### src/rtl/logic_pkg.sv
// Shared helpers for the logic clock-domain-crossing FIFO family.
package logic_pkg;

    localparam int unsigned LOGIC_POINTER_GUARD_BITS = 32'd1;

    // Number of entries addressed by a memory of the given address width.
    function automatic int unsigned logic_fifo_depth(input int unsigned address_width);
        logic_fifo_depth = 32'd1 << address_width;
    endfunction

endpackage

### src/rtl/write.sv
// Write-side controller of the generic dual-clock FIFO: handshake, write pointer, level and full.
// Optional almost_full register enabled by LOGIC_CLOCK_DOMAIN_CROSSING_WRITE_ALMOST_FULL_EN.
module write
    import logic_pkg::*;
#(
    parameter int unsigned ADDRESS_WIDTH         = 32'd1,
    parameter int unsigned ALMOST_FULL_THRESHOLD = logic_fifo_depth(ADDRESS_WIDTH) - 32'd1
) (
    input  logic                     aclk,
    input  logic                     areset_n,
    input  logic                     rx_tvalid,
    output logic                     rx_tready,
    input  logic [ADDRESS_WIDTH:0]   read_pointer_synced,
    output logic                     write_enable,
    output logic [ADDRESS_WIDTH-1:0] write_address,
    output logic [ADDRESS_WIDTH:0]   write_pointer,
    output logic [ADDRESS_WIDTH:0]   level,
    output logic                     full,
    output logic                     almost_full
);

    localparam int unsigned POINTER_WIDTH = ADDRESS_WIDTH + LOGIC_POINTER_GUARD_BITS;
    localparam int unsigned DEPTH         = logic_fifo_depth(ADDRESS_WIDTH);
    localparam logic [POINTER_WIDTH-1:0] DEPTH_LEVEL = POINTER_WIDTH'(DEPTH);

    logic                     accept_s;
    logic [POINTER_WIDTH-1:0] write_pointer_next_s;
    logic [POINTER_WIDTH-1:0] level_next_s;
    logic                     full_next_s;

    logic [POINTER_WIDTH-1:0] write_pointer_r;
    logic [POINTER_WIDTH-1:0] level_r;
    logic                     full_r;
    logic                     rx_tready_r;

    // Next pointer and level; the subtraction wraps naturally, so a lagging read pointer only overstates the level.
    always_comb begin
        accept_s             = rx_tvalid & rx_tready_r;
        write_pointer_next_s = write_pointer_r + {{(POINTER_WIDTH-1){1'b0}}, accept_s};
        level_next_s         = write_pointer_next_s - read_pointer_synced;
        full_next_s          = (level_next_s == DEPTH_LEVEL);
    end

    // Pointer, level and flag pipeline; ready stays low through reset and rises on the first released edge.
    always_ff @(posedge aclk) begin
        if (!areset_n) begin
            write_pointer_r <= {POINTER_WIDTH{1'b0}};
            level_r         <= {POINTER_WIDTH{1'b0}};
            full_r          <= 1'b0;
            rx_tready_r     <= 1'b0;
        end else begin
            write_pointer_r <= write_pointer_next_s;
            level_r         <= level_next_s;
            full_r          <= full_next_s;
            rx_tready_r     <= !full_next_s;
        end
    end

`ifdef LOGIC_CLOCK_DOMAIN_CROSSING_WRITE_ALMOST_FULL_EN
    localparam logic [POINTER_WIDTH-1:0] ALMOST_FULL_LEVEL = POINTER_WIDTH'(ALMOST_FULL_THRESHOLD);

    logic almost_full_r;

    // Almost-full flag tracks the same next level as full, so both move on the same edge.
    always_ff @(posedge aclk) begin
        if (!areset_n) begin
            almost_full_r <= 1'b0;
        end else begin
            almost_full_r <= (level_next_s >= ALMOST_FULL_LEVEL);
        end
    end

    assign almost_full = almost_full_r;
`else
    assign almost_full = 1'b0;
`endif

    assign rx_tready     = rx_tready_r;
    assign write_enable  = accept_s;
    assign write_address = write_pointer_r[ADDRESS_WIDTH-1:0];
    assign write_pointer = write_pointer_r;
    assign level         = level_r;
    assign full          = full_r;

endmodule

### config.mk
export PLATFORM = ihp-sg13g2
export DESIGN_NAME = write
export DESIGN_NICKNAME = d
export VERILOG_FILES = /design/src/rtl/logic_pkg.sv /design/src/rtl/write.sv
export SDC_FILE = /design/constraint.sdc
export NUM_CORES = 1
export LEC_CHECK = 0
export BUFFER_PORTS_ARGS = -buffer_cell sg13g2_buf_4
export CORE_AREA = 20 20 83 86
export CTS_BUF_LIST = sg13g2_buf_8
export CTS_CLUSTER_DIAMETER = 150
export DETAILED_ROUTE_END_ITERATION = 10
export DIE_AREA = 0 0 103 106
export PLACE_DENSITY = 0.4
export SYNTH_ARGS = -nofsm -noshare
export SYNTH_HDL_FRONTEND = slang
export SYNTH_SLANG_ARGS = --single-unit
### constraint.sdc
create_clock -name aclk -period 0.8 [get_ports aclk]
set_input_delay 0.16 -clock aclk [delete_from_list [all_inputs] [get_ports aclk]]
set_output_delay 0.16 -clock aclk [all_outputs]
set_load 0.01 [all_outputs]
Word level (Yosys, flattened, before mapping). Index checks and enable logic that the tools add are counted.

$add $sub $neg: 2. Multipliers: 0. Div/mod/pow operators: 0. Order comparisons: 0. Eq/ne operators: 1. Shifts and indexed selects: 0. Muxes and demuxes: 0. Bitwise gates (word level): 1. Reduce and logical (&&, ||, !) cells: 1.

Operators with widths (count): $add 2x1->2 (1); $eq 2x2->1 const B (1); $sub 2x2->2 (1); $and 1x1->1 (1); $logic_not 1->1 (1).

Bits in registers: 6. Latch bits: 0. Bits in writable memories: 0. ROM bits: 0. Input port bits: 5. Output and inout port bits: 9. Logic and storage cells: 9. Memories kept: 0.

Logic depth before layout (Yosys ltp). Gate-level depths: netlist of the first run.

Depth in word-level cells: 5. Gate-level depth with buffers: 4. Depth with buffers taken out: 4.

Least setup slack after synthesis of the first run. Ideal clock, no wire load.

Path type: flip-flop to flip-flop. Start: reg write_pointer_r[1], in the netlist write_pointer[1]. End: reg rx_tready_r, in the netlist rx_tready. Library setup time: 0.117 ns. Arrival: 0.715 ns. Data required time: 0.683 ns. Setup slack: -0.032 ns. Stages on the path, launching flop included: 5. Buffers on the path: 0. Clock period less this slack: 0.832 ns. Cell sequence: dfrbpq_1 > xor2_1 > and3_1 > a221oi_1 > and2_1.

Cells in the longest elaborated chain, start to end: 4.

RTL lines: start: declaration (RTL line write.sv:31) `logic [POINTER_WIDTH-1:0] write_pointer_r;`; start signal: assignment (RTL line write.sv:47) `write_pointer_r <= {POINTER_WIDTH{1'b0}};`; start signal: assignment (RTL line write.sv:52) `write_pointer_r <= write_pointer_next_s;`; $add 2x1->2 (RTL line write.sv:39) `write_pointer_next_s = write_pointer_r + {{(POINTER_WIDTH-1){1'b0}}, accept_s};`; $sub 2x2->2 (RTL line write.sv:40) `level_next_s = write_pointer_next_s - read_pointer_synced;`; $eq 2x2->1 (RTL line write.sv:41) `full_next_s = (level_next_s == DEPTH_LEVEL);`; $logic_not 1->1 (RTL line write.sv:55) `rx_tready_r <= !full_next_s;`; end signal: assignment (RTL line write.sv:55); end: declaration (RTL line write.sv:34) `logic rx_tready_r;`.

Every way passes these cells. A chain may end at the register's enable or synchronous reset.

Final worst setup path of the first run. Same ends and word-level chain as after synthesis.

==> results.tsv, run 1 <==
metric	value	unit
status	complete, no violations	
first-pass GRT wire length	1.78	mm
WL/cell	18.1	um
DP HPWL	948	um
Starting Density	14.7	%
CTS H-tree depth	1	
Fin. Hold Viols	0	
Distinct cells, synth	17	
core footprint	3770	sq um
CTS tree	built	
Setup-failing EPs final	0	
#FFs+latches synth	6	
VDD IR max	2.46	mV
ANT cells	0	
antenna violations before repair	0	
Sink Count	6	
synth cell count leaders	dfrbpq_1, and2_1, xnor2_1	
post-synth top area share	52.9	%
crit-path max cell delay	0.18	ns
total of max-cap violations	0	
crit end category	flip-flop	
clk slew on worst S/H paths	0.02	ns
synth-to-layout area growth	67.6	%
GPL Wtd Cong	0.494	
cell count after synthesis	31	
Hold Slack	0.209	ns
share of cells above drive strength 1	32.3	%
CTS Buf Count	3	
Critical path buffers and inverters	0	
Mapped Avg Cell Area	17.9	sq um
CP Data Arrival Time	0.80	ns
data required time at the worst endpoint	0.80	ns
routed vias/inst	4.03	
chip height	106	um
all-layer global routing usage	1.68	%
CP Cell Sequence	xor2_1 > and3_1 > a221oi_1 > and2_1	
CTS Root Cell	buf_8	
WL Metal3	581	um
DRT Pass-1 Iters	2	
P per Cell Area	1040	nW/um^2
n_taps	0	
Startpoint Class	flip-flop	
worst skew pair latency	0.12	ns
unrepaired setup endpoints after global routing	true	
via count	250	
Leakage	183	nW
Metal2 WL	542	um
I/O pins	14	
Worst Path Max Fanout	4	
largest net degree at the start of global routing	7	
fin nets	68	
pins over their slew limit	0	
fmax	1.26	GHz
Critical-path top delay cell	dfrbpq_2	
Routed Antenna Nets	0	
DRT iter0 DRCs	4	
Worst-Margin Slew	0.162	ns
vias in the first global route	296	
cell taking the most area after synthesis	dfrbpq_1	
I/O Buffers	12	
Top FF cell, synth	dfrbpq_1	
sequential-to-total area share from yosys stat	52.9	%
synthesized area	555	sq um
Ys Warns	1	
Period minus WS final	0.793	ns
most common cell in the synthesized netlist	dfrbpq_1	
synth top area cells	dfrbpq_1, xnor2_1, and2_1	
CP top delay family	simple AND/OR/NAND/NOR gates	
Site Rows	16	
die width	103	um
Metal4 WL	0	um
max-fanout violation count	0	
total power	0.000967	W
clk_skew	0.00115	ns
wirelength, routed	1.12	mm
CTS Hold Buffers Added	0	
DRC	0	
full die area	10900	sq um
grt total ovfl	0	
clock buffer depth	2	
fin crit share	99.1	%
top layer in use	Metal3	
Worst Path Class, Setup	flip-flop to flip-flop	
Worst slew margin	93.5	%
Filler cells	269	
worst min path class	primary input to flip-flop	
[cells by family (layout without fill, tap and decap cells)]
| kind of cell | count (synthesis) | count (layout) | share of synthesized area [%] |
|---|---|---|---|
| xor+xnor | 5 | 5 | 13.1 |
| buf+inv | 3 | 29 | 3.59 |
| flops | 6 | 6 | 52.9 |
| simple gates | 13 | 13 | 21.9 |
| other cells | 2 | 7 | 2.61 |
| compound gates | 1 | 1 | 2.61 |
| mux | 1 | 1 | 3.27 |
[layer usage]
metal	track usage, %	vias to the layer above
Metal1	-	158
Metal4	0	0
Metal5	0	-
Metal2	3.68	92
Metal3	3.09	0
[layout by cell type, fill, tap and decap left out]
master    synthesis  final
inv_2             0      1
buf_1             2     12
dfrbpq_1          6      3
mux2_1            1      1
dfrbpq_2          0      3
buf_4             0     11
xnor2_1           3      3
nand2_2           1      1
nand3_1           1      1
nand2b_1          2      2
inv_1             1      1
nor2_1            1      1
xor2_1            2      2
tiehi             1      6
tielo             1      1
and2_1            4      4
and3_1            1      1
buf_8             0      4
nor2b_1           2      2
a221oi_1          1      1
nor3_1            1      1
[flip-flops by register name, indices dropped and copies added (netlist names)]
signal,count
rx_tready,1
full,1
write_pointer,2
level,2
[power breakdown]
| group | total, W | internal, W | switching (W) |
|---|---|---|---|
| sequential | 0.000452 | 0.000444 | 0.00000769 |
| clock | 0.000371 | 0.000278 | 0.0000921 |
| combinational | 0.000145 | 0.0000874 | 0.0000573 |
[final cells by class]
type | count | area (sq um) | area share, %
inverter | 1 | 7.26 | 0.780
sequential | 6 | 299 | 32.2
multi-input combinational | 20 | 227 | 24.4
tie | 7 | 50.8 | 5.46
clock buffer | 3 | 70.8 | 7.60
timing repair buffer | 24 | 270 | 29.0
clock inverter | 1 | 5.44 | 0.585
[worst reg2reg max path: stages (launching register included)]
cell	delay [ns]
dfrbpq_2	0.18
xor2_1	0.12
and3_1	0.10
a221oi_1	0.16
and2_1	0.12
[path summary, 6_finish.rpt]
path,from,endpoint,slack (ns),cells after the start
max,write_pointer[1]$_SDFF_PN0_,rx_tready$_SDFF_PN0_,0.007,4
min,areset_n,level[0]$_SDFF_PN0_,0.21,2
max reg2reg,write_pointer[1]$_SDFF_PN0_,rx_tready$_SDFF_PN0_,0.007,4
min reg2reg,write_pointer[1]$_SDFF_PN0_,write_pointer[1]$_SDFF_PN0_,0.43,3
[what timing repair did]
item,in CTS,in global routing
resized for setup,1,3
cloned,0,0
setup endpoints to repair,1,3
pin swaps,0,2
setup buffers,0,1
[through the flow]
step                      setup TNS, ns  cells  worst slack, ns  cell area (sq um)  util, %
after floorplan                       0     36          0.00977                593        -
after CTS                       -0.0141     61          -0.0141                911     24.1
final                                 0     62          0.00742                931     24.7
after global routing            -0.0992     62          -0.0556                931     24.7
after global placement          -0.0188     57          -0.0155                833     22.1
after detailed placement        -0.0699     57          -0.0502                833     22.1
Power figures use the tool's default switching activity.
==> run 2, diff against run 1 <==
MAX_ROUTING_LAYER = Metal4   (was unset)
PLACE_DENSITY = unset   (was 0.4)
clock period = 0.85 ns   (was 0.8 ns; I/O delays follow)
==> run 2 against run 1 <==
  * Clock skew hardly changed
  * Critical path depth stayed put
  * First-iteration DRC count is 50% lower
  * Hold slack better by 0.0094 ns
  * Sequential share of layout area is 2.4 points higher
  * Fmax is 1.7% lower
  * Die area stayed put
  * Clock power is 8.4% lower
  * Count of clock-buffer cells in the layout stayed put
==> results.tsv, run 2 (same netlist as run 1, synthesis figures left out) <==
metric	value	unit	change
all-layer global routing usage	2.10	%	+0.42 points
routed vias/inst	4.35		+7.9%
area occupied by multi-input gates	227	sq um	unchanged
core footprint	3770	sq um	unchanged
commonest non-fill, non-tap cell in the layout	buf_4		
Placed Area	780	sq um	-6.3%
vias in the first global route	271		-8.4%
CTS tree	built		
Setup-failing EPs final	0		unchanged
Fin. Hold Viols	0		unchanged
Critical-path top delay cell	dfrbpq_1		
CP Data Arrival Time	0.81	ns	about the same
DRT Pass-1 Iters	2		unchanged
n_taps	0		unchanged
Metal2 WL	535	um	-1.3%
WL Metal3	532	um	-8.4%
synth-to-layout area growth	55.2	%	
CTS Buf Count	3		unchanged
Period minus WS final	0.807	ns	+0.0140 ns
Startpoint Class	flip-flop		
pins over their slew limit	0		unchanged
status	complete, no violations		
max-fanout violation count	0		unchanged
first-pass GRT wire length	1.62	mm	-8.9%
FF+latch area	298	sq um	-0.61%
GPL Wtd Cong	0.593		+20%
CTS Root Cell	buf_8		
crit end category	flip-flop		
DRC	0		unchanged
antenna violations before repair	0		unchanged
design area	862	sq um	-7.4%
Filler cells	272		+1.1%
data required time at the worst endpoint	0.85	ns	+0.05 ns
full die area	10900	sq um	unchanged
fin nets	61		-10%
fmax	1.24	GHz	-1.7%
clock buffer depth	2		unchanged
worst skew pair latency	0.12	ns	about the same
# placed instances	50		-12%
grt total ovfl	0		unchanged
unrepaired setup endpoints after global routing	true		
DRT iter0 DRCs	2		-2
Reg2Reg Setup Slack	0.04	ns	+0.04 ns
Metal4 WL	0	um	unchanged
ANT cells	0		unchanged
total power	0.000890	W	-8.0%
I/O pins	14		unchanged
via count	235		-6.0%
Site Rows	16		unchanged
wirelength, routed	1.07	mm	-4.9%
chip height	106	um	unchanged
die width	103	um	unchanged
VDD IR max	1.61	mV	-35%
clk_skew	0.000691	ns	-0.000462 ns
Worst-Margin Slew	0.161	ns	-0.00183 ns
Worst Path Max Fanout	4		unchanged
largest net degree at the start of global routing	7		unchanged
CP Cell Sequence	xor2_1 > and3_1 > a221oi_1 > and2_1		
share of cells above drive strength 1	33.3	%	+1.1 points
WL/cell	19.8	um	+9.2%
crit-path max cell delay	0.17	ns	about the same
Worst slew margin	93.6	%	about the same
total of max-cap violations	0		unchanged
P per Cell Area	1030	nW/um^2	-0.69%
Finished Layout Cells	54		-13%
Sink Count	6		unchanged
CTS H-tree depth	1		unchanged
clk slew on worst S/H paths	0.02	ns	about the same
Routed Antenna Nets	0		unchanged
fin crit share	94.9	%	-4.2 points
Leakage	187	nW	+2.1%
most frequent cells in the layout	buf_4, tiehi, buf_1		
Worst Path Class, Setup	flip-flop to flip-flop		
worst min path class	primary input to flip-flop		
Starting Density	14.7	%	unchanged
I/O Buffers	12		unchanged
[run 2: changes by cell type in the layout (fill, tap and decap cells not counted), sizes merged]
| cell | delta |
|---|---|
| buf | -7 |
| inv | -1 |
[run 2: what timing repair did]
| item | in CTS | in global routing |
|---|---|---|
| hold buffers | 0 | 0 |
| resized for setup | 0 | 2 |
| setup endpoints to repair | 0 | 2 |
| setup buffers | 0 | 1 |
[run 2: where the power goes]
group          total, W  internal (W)  switching [W]
Sequential     0.000426      0.000418     0.00000805
Combinational  0.000123     0.0000736      0.0000498
Clock          0.000340      0.000258      0.0000818
Total          0.000890      0.000750       0.000140
[run 2: area by class of cell]
class / instances / area share [%]
tie: 7 / 5.89
multi-input combinational: 20 / 26.3
timing repair buffer: 17 / 24.4
inverter: 1 / 0.632
sequential: 6 / 34.5
clock buffer: 3 / 8.21
[run 2: final timing paths]
kind | start | endpoint | depth (start not counted)
worst max register to register | write_pointer[1]$_SDFF_PN0_ | rx_tready$_SDFF_PN0_ | 4
worst min register to register | rx_tready$_SDFF_PN0_ | write_pointer[1]$_SDFF_PN0_ | 3
worst max-delay path | write_pointer[1]$_SDFF_PN0_ | rx_tready$_SDFF_PN0_ | 4
worst min-delay path | areset_n | level[0]$_SDFF_PN0_ | 2
[run 2: stage by stage]
step                      util (%)  setup WS [ns]  setup TNS (ns)  hold WS [ns]
final                         22.8         0.0434               0         0.218
after global routing          22.8       -0.00338        -0.00338         0.224
after CTS                     22.5        0.00704               0         0.219
after detailed placement      20.7        -0.0403         -0.0736         0.345
after global placement        20.7       -0.00214        -0.00214         0.341
after floorplan                  -         0.0181               0         0.257
[run 2: routing by layer]
metal   vias up  global-route usage, %  part of all wire, %
Metal5        -                      -                    0
Metal4        0                      0                    0
Metal3        0                   2.53                   50
Metal2       94                   3.59                   50
Metal1      141                      -                    -
[run 2: critical path, delay by kind of cell, from the launching register on]
family          cells  cell delay, ns
simple gates        2            0.22
compound gates      1            0.17
xor+xnor            1            0.13
flops               1            0.17
==> run 3, diff against run 2 <==
REMOVE_ABC_BUFFERS = 1   (was unset)
==> run 3 against run 2 <==
  * Sequential power down 0.9%
  * Fmax is 3.6% lower
  * Worst setup slack got worse by 0.030 ns
  * Die area stayed put
  * Non-clock buffer count is 6 higher
  * Cell count up 11%
  * Utilization up 1.1 points
  * Register-to-register slack worse by 0.03 ns
  * Power is essentially flat
  * Critical path type unchanged
==> results.tsv, run 3 (same netlist as run 1, synthesis figures left out) <==
metric	value	unit	change
largest net degree at the start of global routing	7		unchanged
Finished Core Util	23.9	%	+1.1 points
I/O Buffers	12		unchanged
CTS tree	built		
clock buffer depth	2		unchanged
routed vias/inst	4.15		-4.6%
core footprint	3770	sq um	unchanged
wirelength, routed	1.07	mm	+0.56%
ANT cells	0		unchanged
Post-CTS Resized	0		unchanged
DRT iter0 DRCs	25		+23
Filler cells	271		-0.37%
WL/cell	17.9	um	-9.5%
clk slew on worst S/H paths	0.02	ns	about the same
CP Data Arrival Time	0.84	ns	+0.03 ns
Worst-Margin Slew	0.165	ns	+0.00448 ns
Setup-failing EPs final	0		unchanged
# placed instances	51		+2.0%
chip height	106	um	unchanged
DP HPWL	880	um	
Post-CTS Repair Setup Buffers	0		unchanged
GPL Wtd Cong	0.633		+6.8%
pins over their slew limit	0		unchanged
fin crit share	98.4	%	+3.5 points
Site Rows	16		unchanged
final worst slack	0.0134	ns	-0.0300 ns
via count	249		+6.0%
crit end category	flip-flop		
CTS Hold Buffers Added	0		unchanged
total of max-cap violations	0		unchanged
Routed Antenna Nets	0		unchanged
pre-CTS WS	-0.0243	ns	+0.0159 ns
share of cells above drive strength 1	26.7	%	-6.7 points
Metal2 Use GR	4.05	%	+0.46 points
clk_skew	0.000692	ns	+0.000000721 ns
Sink Count	6		unchanged
Metal4 usage in global routing	0	%	unchanged
P per Cell Area	987	nW/um^2	-4.4%
Leakage	184	nW	-1.6%
fin nets	67		+9.8%
I/O pins	14		unchanged
fmax	1.20	GHz	-3.6%
full die area	10900	sq um	unchanged
CTS Root Cell	buf_8		
commonest non-fill, non-tap cell in the layout	buf_4		
vias in the first global route	280		+3.3%
Metal4 WL	0	um	unchanged
Finished Layout Cells	60		+11%
unrepaired setup endpoints after global routing	true		
n_taps	0		unchanged
all-layer global routing usage	2.34	%	+0.24 points
Period minus WS final	0.837	ns	+0.0300 ns
antenna violations before repair	0		unchanged
Fin. Hold Viols	0		unchanged
CTS Buf Count	3		unchanged
most frequent cells in the layout	buf_4, buf_1, dfrbpq_1, tiehi, and2_1		
Hold Slack	0.218	ns	+0.000300 ns
worst skew pair latency	0.12	ns	about the same
grt Metal3 use	2.80	%	+0.26 points
first-pass GRT wire length	1.74	mm	+7.5%
Startpoint Class	flip-flop		
Top Usage Layer GRT	Metal2		
Worst slew margin	93.4	%	-0.18 points
DRC	0		unchanged
data required time at the worst endpoint	0.85	ns	about the same
DRT Pass-1 Iters	2		unchanged
Worst Path Max Fanout	4		unchanged
VDD IR max	5.04	mV	+210%
WL Metal3	499	um	-6.2%
grt total ovfl	0		unchanged
synth-to-layout area growth	62.4	%	
worst min path class	primary input to flip-flop		
CTS H-tree depth	1		unchanged
die width	103	um	unchanged
Starting Density	14.7	%	unchanged
max-fanout violation count	0		unchanged
status	complete, no violations		
Worst Path Class, Setup	flip-flop to flip-flop		
Metal2 WL	574	um	+7.3%
## run 3: per-stage QoR
step	setup TNS [ns]	instance area (sq um)	power, W
final	0	902	0.000890
after global routing	-0.0616	902	0.000925
after floorplan	0	577	0.000483
after detailed placement	-0.0243	787	0.000550
after global placement	-0.0316	787	0.000549
after CTS	0	858	0.000891
## run 3: layout make-up
type                       count  area, sq um  area share [%]
clock buffer                   3         70.8            7.85
inverter                       1         5.44           0.604
multi-input combinational     20          227            25.2
sequential                     6          294            32.6
tie                            7         50.8            5.63
timing repair buffer          23          254            28.2
## run 3: metal layers
| metal | share of wire (%) | vias up |
|---|---|---|
| Metal5 | 0 | - |
| Metal4 | 0 | 0 |
| Metal3 | 46 | 0 |
| Metal2 | 53 | 96 |
| Metal1 | - | 153 |
## run 3: power by group
| part | switching (W) | internal (W) | total [W] |
|---|---|---|---|
| combinational | 0.0000526 | 0.0000785 | 0.000131 |
| sequential | 0.00000727 | 0.000415 | 0.000422 |
| clock | 0.0000780 | 0.000258 | 0.000336 |
## run 3: worst paths after layout
check | end | slack, ns | depth (start not counted) | from
hold / removal | level[1]$_SDFF_PN0_ | 0.22 | 2 | areset_n
hold reg to reg | write_pointer[0]$_SDFF_PN0_ | 0.39 | 2 | write_pointer[0]$_SDFF_PN0_
setup / recovery | rx_tready$_SDFF_PN0_ | 0.01 | 4 | write_pointer[1]$_SDFF_PN0_
setup reg to reg | rx_tready$_SDFF_PN0_ | 0.01 | 4 | write_pointer[1]$_SDFF_PN0_
## run 3: critical path, cell delays in order, from the launching register on
cell      delay [ns]
dfrbpq_1        0.17
xor2_1          0.13
and3_1          0.12
a221oi_1        0.17
and2_1          0.12
